<file path="config.mk">
export PLATFORM = asap7
export DESIGN_NAME = sync_fifo
export DESIGN_NICKNAME = d
export VERILOG_FILES = /design/src/rtl/fifo_pkg.sv /design/src/rtl/sync_fifo_mem.sv /design/src/rtl/sync_fifo.sv
export SDC_FILE = /design/constraint.sdc
export NUM_CORES = 1
export LEC_CHECK = 0
export ABC_AREA = 1
export BUFFER_PORTS_ARGS = -buffer_cell BUFx2_ASAP7_75t_R
export CAP_MARGIN = 40
export CORE_UTILIZATION = 43
export CORNER = WC
export DETAILED_ROUTE_END_ITERATION = 16
export GPL_TIMING_DRIVEN = 0
export PLACE_DENSITY = 0.61
export RECOVER_POWER = 100
export SKIP_LAST_GASP = 1
export SYNTH_ARGS = -nofsm -noshare
export SYNTH_HDL_FRONTEND = slang
export SYNTH_HIERARCHICAL = 1
export SYNTH_MINIMUM_KEEP_SIZE = 0
export SYNTH_SLANG_ARGS = --single-unit
</file>
<file path="constraint.sdc">
# times in ps, capacitances in fF
create_clock -name clk -period 610 [get_ports clk]
set_input_delay 30.5 -clock clk [delete_from_list [all_inputs] [get_ports clk]]
set_output_delay 30.5 -clock clk [all_outputs]
set_load 1 [all_outputs]
</file>
<file path="src/rtl/fifo_pkg.sv">
// fifo_pkg: shared types for the FIFO family.
package fifo_pkg;
  typedef enum logic {FIFO_STD, FIFO_FWFT} fifo_mode_e;
endpackage

</file>
<file path="src/rtl/sync_fifo_mem.sv">
// sync_fifo_mem: register array with one synchronous write port and an asynchronous read port.
module sync_fifo_mem #(
  parameter int DSIZE = 8,
  parameter int ASIZE = 4
) (
  input  logic             clk,
  input  logic             we,
  input  logic [ASIZE-1:0] waddr,
  input  logic [DSIZE-1:0] wdata,
  input  logic [ASIZE-1:0] raddr,
  output logic [DSIZE-1:0] rdata
);
  logic [DSIZE-1:0] mem [1<<ASIZE];
  always_ff @(posedge clk)
    if (we) mem[waddr] <= wdata;
  assign rdata = mem[raddr];
endmodule

</file>
<file path="src/rtl/sync_fifo.sv">
// sync_fifo: single-clock FIFO with STD/FWFT read modes, thresholds, fill count, flush and sticky errors.
module sync_fifo
  import fifo_pkg::*;
#(
  parameter int         DSIZE    = 8,
  parameter int         ASIZE    = 4,
  parameter fifo_mode_e MODE     = FIFO_STD,
  parameter int         AF_LEVEL = (1 << ASIZE) - 2,
  parameter int         AE_LEVEL = 2
) (
  input  logic             clk,
  input  logic             rst_n,
  input  logic             flush,
  input  logic             winc,
  input  logic [DSIZE-1:0] wdata,
  output logic             wfull,
  input  logic             rinc,
  output logic [DSIZE-1:0] rdata,
  output logic             rempty,
  output logic [ASIZE:0]   wcount,
  output logic             almost_full,
  output logic             almost_empty,
  output logic             overflow,
  output logic             underflow
);
  localparam int DEPTH = 1 << ASIZE;
  if (ASIZE < 1 || AE_LEVEL < 0 || AE_LEVEL >= AF_LEVEL || AF_LEVEL > DEPTH) begin : g_bad_params
    $error("sync_fifo: illegal ASIZE/AE_LEVEL/AF_LEVEL");
  end
  localparam logic [ASIZE:0] AF = AF_LEVEL[ASIZE:0];
  localparam logic [ASIZE:0] AE = AE_LEVEL[ASIZE:0];
  logic [ASIZE:0] wptr, rptr;
  logic [DSIZE-1:0] head, rdata_q;
  logic we, re;
  assign we = winc && !wfull && !flush;
  assign re = rinc && !rempty && !flush;
  // extra pointer MSB distinguishes full from empty when the address bits match
  assign rempty = wptr == rptr;
  assign wfull = (wptr[ASIZE] != rptr[ASIZE]) && (wptr[ASIZE-1:0] == rptr[ASIZE-1:0]);
  assign wcount = wptr - rptr;
  assign almost_full = wcount >= AF;
  assign almost_empty = wcount <= AE;
  assign rdata = MODE == FIFO_FWFT ? head : rdata_q;
  sync_fifo_mem #(.DSIZE(DSIZE), .ASIZE(ASIZE)) u_mem (
    .clk(clk),
    .we(we),
    .waddr(wptr[ASIZE-1:0]),
    .wdata(wdata),
    .raddr(rptr[ASIZE-1:0]),
    .rdata(head)
  );
  always_ff @(posedge clk or negedge rst_n)
    if (!rst_n) begin
      wptr <= '0;
      rptr <= '0;
      rdata_q <= '0;
      overflow <= 1'b0;
      underflow <= 1'b0;
    end else if (flush) begin
      wptr <= '0;
      rptr <= '0;
      rdata_q <= '0;
      overflow <= 1'b0;
      underflow <= 1'b0;
    end else begin
      if (we) wptr <= wptr + 1'b1;
      if (re) rptr <= rptr + 1'b1;
      if (re && MODE == FIFO_STD) rdata_q <= head;
      if (winc && wfull) overflow <= 1'b1;
      if (rinc && rempty) underflow <= 1'b1;
    end
endmodule

</file>
* Word-level counts from Yosys, hierarchy flattened
Memory sizes are Yosys's and may differ from the RTL's.
Cells that the tools add are included.
** Word-level totals
- RAM bits :: 128
- Input port bits :: 13
- Register bits :: 20
- Memories kept :: 1
- Logic and storage cells :: 40
** Memory list
- u_mem.mem :: depth 16, bits a word 8, read ports 1, clocked after memory_dff 0, write ports 1, RTL line sync_fifo_mem.sv:13 : logic [DSIZE-1:0] mem [1<<ASIZE];
** Cells by class
- Reductions and logical operators :: 14
- Order comparisons :: 2
- Mux-type cells :: 12
- Equal/unequal tests :: 3
- Add/sub/neg operators :: 3
** Operator list (count)
- 5-bit two-way mux :: 4
- 8-bit two-way mux :: 2
- 5-bit by 1-bit adder with 5-bit output (second input constant) :: 2
- 2-bit nonzero test :: 4
- 1-bit logical AND :: 7
- 1-bit two-way mux :: 6
- 5-bit equality test :: 1
- 5-bit by 4-bit greater-or-equal comparator with 1-bit output (second input constant) :: 1
- 5-bit by 2-bit <= comparator with 1-bit output (second input constant) :: 1
- 5-bit subtractor :: 1
- 4-bit equality test :: 1
- 1-bit logical NOT :: 3
- 1-bit != test :: 1

* Longest topological paths before layout
Gate-level depths: netlist of the first run.
- Depth in word-level cells :: 7
- Depth in mapped cells :: 13
- Mapped depth without buffers :: 10

* By module
The synthesis of the first run kept the hierarchy.
** Modules (own cells, without submodules)
- sync_fifo_mem :: times used 1, cells an instance 706, area an instance 96.753 um^2
- sync_fifo :: times used 1, cells an instance 192, area an instance 26.667 um^2

* Least setup slack after synthesis of the first run
OpenSTA, ideal clock, no wires.
- Path kind :: flip-flop to flip-flop
- Start :: reg wptr[1]
- End :: mem u_mem.mem[3][5]
- Arrival :: 537.0 ps
- Setup slack :: 44.5 ps
- Path buffers :: 2
- Library setup time :: 28.5 ps
- Period minus slack after synthesis :: 565.5 ps
- Stages on the path, launching flop included :: 12
- Cell sequence :: DFFASRHQNx1 -> BUFx2 -> XOR2x2 -> NOR2x2 -> NAND2x2 -> OAI21x1 -> NOR2x1 -> AND3x4 -> NAND2x2 -> BUFx3 -> NAND2x1 -> OA21x2
** Between the ends
- Word-level cells in the longest chain between the ends :: 7
** RTL lines
- start: declaration :: RTL line sync_fifo.sv:32 : logic [ASIZE:0] wptr, rptr;
- start signal: assignment :: RTL line sync_fifo.sv:66 : if (we) wptr <= wptr + 1'b1;
- 4-bit equality test :: RTL line sync_fifo.sv:39 : assign wfull = (wptr[ASIZE] != rptr[ASIZE]) && (wptr[ASIZE-1:0] == rptr[ASIZE-1:0]);
- 1-bit logical AND :: RTL line sync_fifo.sv:39
- 1-bit logical NOT :: RTL line sync_fifo.sv:35 : assign we = winc && !wfull && !flush;
- 1-bit logical AND (2 in a row) :: RTL line sync_fifo.sv:35
- via we :: RTL line sync_fifo.sv:34 : logic we, re;
- 1-bit two-way mux :: RTL line sync_fifo_mem.sv:15 : if (we) mem[waddr] <= wdata;
- 1-bit two-way mux (not written as such) :: RTL line sync_fifo_mem.sv:15
- end: declaration :: RTL line sync_fifo_mem.sv:13
The timed path passes the listed nets, and every way through them passes these cells.

* Worst setup path after layout of the first run
- Start :: reg wptr[1]
- End :: mem u_mem.mem[0][6]
Same word-level chain as after synthesis.

==> results of run 1 <==
power groups by stage:
stage	sequential, mW	combinational [mW]	clock (mW)
CTS	0.382	0.545	0.235
finish	0.381	0.536	0.232
floorplan	0.382	0.445	0
global placement	0.389	0.536	0
global route	0.384	0.560	0.243
detailed placement	0.389	0.538	0
cell type report:
cell class	count	share of cell area [%]
Sequential cell	148	32.90
Tap cell	124	2.649
Multi-Input combinational cell	636	50.05
Clock inverter	8	0.5128
Tie cell	20	0.6410
Buffer	70	5.192
Timing Repair Buffer	55	2.948
Inverter	43	1.442
Clock buffer	24	3.664
synth_stat cells, types with 5 or more instances:
| cell | number |
|---|---|
| NAND2x2 | 23 |
| BUFx3 | 14 |
| BUFx6f | 19 |
| OA21x2 | 42 |
| INVx1 | 38 |
| NOR2x1 | 41 |
| NAND2x1 | 201 |
| BUFx2 | 28 |
| DFFASRHQNx1 | 20 |
| NAND3x2 | 7 |
| BUFx4f | 5 |
| NAND3x1 | 5 |
| AND2x4 | 11 |
| XOR2x2 | 9 |
| AO21x1 | 18 |
| AOI21x1 | 104 |
| XNOR2x2 | 8 |
| DFFHQNx1 | 128 |
| OAI21x1 | 136 |
| AND2x2 | 21 |
per-stage QoR:
step	TNS (ps)	total power, mW	setup slack [ps]	cells
2_1_floorplan	0	0.8263	44.48	917
3_3_place_gp	-164.2	0.9244	-13.19	1063
3_5_place_dp	-164.0	0.9273	-14.43	1063
4_1_cts	0	1.161	26.51	1127
5_1_grt	0	1.187	3.580	1128
6_report	0	1.149	19.48	1128
how the worst min path moves through the flow:
stage | endpoint | from | cells after the start | slack (ps)
finish | rdata[6]$_DFFE_PN0P_ | rinc | 6 | 6
global route | rdata[6]$_DFFE_PN0P_ | rinc | 6 | 4
CTS | wptr[2]$_DFFE_PN0P_ | flush | 6 | 0.3
detailed placement | overflow$_DFFE_PN0P_ | rst_n | 1 | 61
global placement | overflow$_DFFE_PN0P_ | rst_n | 1 | 61
floorplan | overflow$_DFFE_PN0P_ | rst_n | 0 | 2
worst reg2reg max path: stages (launching register included):
cell and delay [ps]:
DFFASRHQNx1 107, BUFx2 55, XOR2x2 63, NOR2x2 20, NAND2x2 28, OAI21x1 26
NOR2x1 37, AND3x1 87, AND2x4 62, BUFx6f 45, NAND2x1 20, OAI21x1 15
per-layer routing:
metal	track usage, %	wire, um
M7	0	0
M6	0	0
M5	1.403	30
M4	1.613	142
M3	19.86	1392
M2	23.68	1216
state kept, by name (all words and copies together) (netlist names):
signal	flops
rdata	8
u_mem/mem	128
overflow	1
underflow	1
wptr	5
rptr	5
logic make-up after synthesis:
group / synth area share, %
xor gates and xnor gates: 2.209
adders and majority gates: 0.1654
and+or+nand+nor: 25.81
DFF: 36.39
other: 0.03544
AOI/OAI and AO/OA: 27.57
buffers and inverters: 7.820
repair_timing:
action                                  in CTS  in global routing
gates resized for setup                      2                  0
setup buffers                                2                  0
endpoints found under the setup margin      22                  0
hold buffers                                30                  1
endpoints found under the hold margin       82                  1
==> metrics.txt, run 1 <==
Reg2Reg Depth 11; worst-path cell chain BUFx2, XOR2x2, NOR2x2, NAND2x2, OAI21x1, NOR2x1, AND3x1, AND2x4, BUFx6f, NAND2x1, OAI21x1; Layout area overhead 10.58%; Leak ~1600 nW; worst skew pair latency around 130 ps; Synth area leaders DFFHQNx1 30%, NAND2x1 14%, OAI21x1 13%; #FFs+latches synth 148; drc violations 0; Register Area roughly 45 um^2; HP Class primary input to flop; post-route cell area 136.5 um^2; Final Slew Violations 0; DR iter-0 viols 95; number of port buffers 22; worst clock skew slightly below 9 ps; delay-heaviest family, CP simple AND/OR/NAND/NOR gates; Flop pwr share between 30 and 40%; clock slew at reported path FFs approximately 25 ps; DP Area approximately 130 um^2; status completed; Final ANT Viol Nets 0; Tcrit/Tclk final a little over nine tenths; worst reg2reg path startpoint wptr[1]$_DFFE_PN0P_; RSZ-0062 raised after global routing false; total track usage 9.613%; Slowest cell on crit path DFFASRHQNx1; Die W 18.94 um; Logic pwr share 46.6%; Switching Fraction between 30% and 40%; worst-path maximum fanout 10; CP startpoint wptr[1]$_DFFE_PN0P_; dpl hpwl about 2000 um; cells after synthesis about 900; total congestion overflow 0; commonest non-fill, non-tap cell in the layout NAND2x1; IO Pins 32; CTS tree built; Final #Nets 1005; Fill cells about 1500; Util after Layout roughly half; WP buf/inv 2; Highest Clock Rate 1693 MHz; register area share after synthesis between 30% and 40%; most frequent cells in the layout 205 x NAND2x1, 136 x OAI21x1, 128 x DFFHQNx1, 104 x AOI21x1, 88 x BUFx2; Clock power frac about a fifth; Main synth FF type DFFHQNx1; vias in the first global route 7185; fin crit period slightly below 600 ps; Slew @ Worst Pin approximately 190 ps; H-tree depth 4; first-pass GRT wire length 4173 um; critical path's largest stage delay ~110 ps; standard-cell row count 62; Yosys cell types 29; Worst setup SP type flop; Synth area leader DFFHQNx1; clk buf depth 2; final hold violation count 0; synth warn 33; Sw Pwr approximately 460 uW; PwrDens about 8400 nW/um^2; vias per inst 7.121; Pre-antenna DRT Iters 4; DR vias 8033; Synth top area share 30.24%; total core area 282.9 um^2; Crit. path cell count 11; Worst Hold Slack 6.242 ps; Die H 18.94 um; critical path data arrival time slightly below 700 ps; Syn Area/Cell 0.1374 um^2; critical path class flop to flop; Peak supply drop 2964 uV; Max-slew headroom 39.20%; # Max-Cap Violations 0; flop2flop setup slack between 15 and 20 ps; Reg-to-Reg End u_mem/mem[0][6]$_DFFE_PP_; multi-input logic area approximately 70 um^2; cell mode on critical path OAI21x1; clock buffers created by TritonCTS 17; # setup viols final 0; die area between 300 and 400 um^2; P_int ~700 uW; clock root buffer BUFx4; CTS sink count between 100 and 150; ANT cells 0; Worst Path Required around 710 ps; CP endpoint kind flop; Mapped Area approximately 120 um^2; Final GP Congestion ~0.57; Initial Utilization between 40% and 50%; largest net degree at the start of global routing 21; drt wl/cell between 2 and 2.5 um; Worst setup endpoint u_mem/mem[0][6]$_DFFE_PP_; ys async rst share 13.51%; share of cells above drive strength 1 28.19%; Post-Route WL 2780 um
Note: power is estimated with default switching activity, not from simulation.
==> run 2: changes to the inputs <==
--- a/config.mk
+++ b/config.mk
@@ -8,11 +8,11 @@
 export ABC_AREA = 1
 export BUFFER_PORTS_ARGS = -buffer_cell BUFx2_ASAP7_75t_R
 export CAP_MARGIN = 40
-export CORE_UTILIZATION = 43
+export CORE_UTILIZATION = 35
 export CORNER = WC
 export DETAILED_ROUTE_END_ITERATION = 16
 export GPL_TIMING_DRIVEN = 0
-export PLACE_DENSITY = 0.61
+export PLACE_DENSITY = 0.52
 export RECOVER_POWER = 100
 export SKIP_LAST_GASP = 1
 export SYNTH_ARGS = -nofsm -noshare
==> metrics.txt, run 2 (synthesis gave the netlist of run 1 again) <==
fin worst setup slack ~22 ps; fin cells between 1000 and 1500; Post-Route WL ~2900 um; Final GP Congestion 0.5620; overall power between 1 and 1.5 mW; drc violations 0; flop2flop setup slack between 20 and 25 ps; Crit. path cell count 11; worst clock skew 11.36 ps; commonest non-fill, non-tap cell in the layout NAND2x1; largest net degree at the start of global routing 21; Final #Nets slightly above 1000; die area between 400 and 500 um^2; Leak ~1600 nW; Hold Crit Start winc; Slew @ Worst Pin between 150 and 200 ps; WP buf/inv 2; Slowest cell on crit path DFFASRHQNx1; CTS tree built; fin crit period ~590 ps; number of port buffers 22; Hold EP wptr[4]$_DFFE_PN0P_; vias in the first global route between 7000 and 8000; total track usage under 10%; total congestion overflow 0; critical path's largest stage delay a little over 100 ps; vias per inst between 6 and 7; clock buffers created by TritonCTS 17; clk buf depth 2; worst-path maximum fanout 10; Post-Place Cells about 1100; Final ANT Viol Nets 0; Fill cells 1725; most frequent cells in the layout 204 x NAND2x1, 136 x OAI21x1, 128 x DFFHQNx1, 104 x AOI21x1, 89 x BUFx2; Pre-antenna DRT Iters 4; # Max-Cap Violations 0; cell mode on critical path OAI21x1; Initial Utilization 35.35%; CTS sink count approximately 150; H-tree depth 4; Peak supply drop 3588 uV; Layout area overhead 11.35%; post-route cell area between 100 and 150 um^2; ANT cells 0; DP Area 129.9 um^2; Worst Hold Slack 7.696 ps; worst-path cell chain BUFx2, XOR2x2, NOR2x2, NAND2x2, OAI21x1, NOR2x1, AND3x1, AND2x4, BUFx6f, NAND2x1, OAI21x1; dpl hpwl 2065 um; worst skew pair latency roughly 130 ps; delay-heaviest family, CP simple AND/OR/NAND/NOR gates; pre-CTS setup slack -17.53 ps; multi-input logic area approximately 69 um^2; Die W 20.78 um; Reg2Reg Depth 11; Final TNS setup 0 ps; CP endpoint kind flop; Die H 20.78 um; status completed; critical path data arrival time around 690 ps; Register Area 44.91 um^2; Worst setup SP type flop; RSZ-0062 raised after global routing false; first-pass GRT wire length between 4000 and 5000 um; Max-slew headroom around two fifths; Highest Clock Rate 1701 MHz; clock slew at reported path FFs around 23 ps; # setup viols final 0; PwrDens about 8400 nW/um^2; most flop-heavy register u_mem/mem; share of cells above drive strength 1 28.32%; Tcrit/Tclk final a little over nine tenths; total core area between 300 and 400 um^2; Util after Layout 39.37%; IO Pins 32; DR vias 7804; clock root buffer BUFx4; DR iter-0 viols 60; Final Slew Violations 0; Worst Path Required a little over 700 ps; max FFs per register 128; standard-cell row count between 60 and 70; HP Class primary input to flop; hold depth 6; drt wl/cell about 2.6 um; final hold violation count 0; Reg-to-Reg End u_mem/mem[12][6]$_DFFE_PP_; critical path class flop to flop; worst reg2reg path startpoint wptr[1]$_DFFE_PN0P_
[run 2: area by class of cell]
type / count / share of cell area, %
tie: 20 / 0.6365
buffer: 70 / 5.177
sequential: 148 / 32.68
clock inverter: 8 / 0.5092
inverter: 43 / 1.443
multi-input combinational: 636 / 49.95
timing repair buffer: 56 / 2.981
clock buffer: 22 / 3.703
tap: 138 / 2.928
[run 2: worst max path at each step]
| stage | slack (ps) | start | to |
|---|---|---|---|
| 2_1_floorplan | 44 | wptr[1]$_DFFE_PN0P_ | u_mem/mem[3][5]$_DFFE_PP_ |
| 3_3_place_gp | -15 | wptr[1]$_DFFE_PN0P_ | u_mem/mem[9][5]$_DFFE_PP_ |
| 3_5_place_dp | -18 | wptr[1]$_DFFE_PN0P_ | u_mem/mem[9][5]$_DFFE_PP_ |
| 4_1_cts | 16 | rptr[1]$_DFFE_PN0P_ | almost_empty |
| 5_1_grt | 2 | wptr[1]$_DFFE_PN0P_ | u_mem/mem[15][5]$_DFFE_PP_ |
| 6_report | 22 | wptr[1]$_DFFE_PN0P_ | u_mem/mem[12][6]$_DFFE_PP_ |
[run 2: timing repair]
item / CTS / global route
setup endpoints to repair: 35 / 1
hold endpoints to repair: 86 / 0
setup buffers: 2 / 0
gates resized for setup: 1 / 2
pin swaps: 2 / 2
hold buffers: 32 / 0
[run 2: metal layers]
layer | routed length (um) | vias to the layer above | share of wire (%) | GRT usage (%)
M7 | 0 | - | 0 | 0
M6 | 0 | 0 | 0 | 0
M5 | 28 | 0 | 0.95 | 1.279
M4 | 113 | 25 | 3.9 | 1.831
M3 | 1431 | 209 | 49 | 16.66
M2 | 1362 | 4502 | 46 | 21.22
M1 | - | 3068 | - | -
[run 2: report_power, final]
part / internal [mW] / switching, mW
clock: 0.145 / 0.0935
sequential: 0.332 / 0.0467
combinational: 0.219 / 0.319
total: 0.696 / 0.459
[run 2: tightest hold or removal path: stages]
cell and delay [ps]:
BUFx2 23, BUFx2 30, INVx1 13, AOI21x1 26
OAI21x1 23, NAND2x1 11
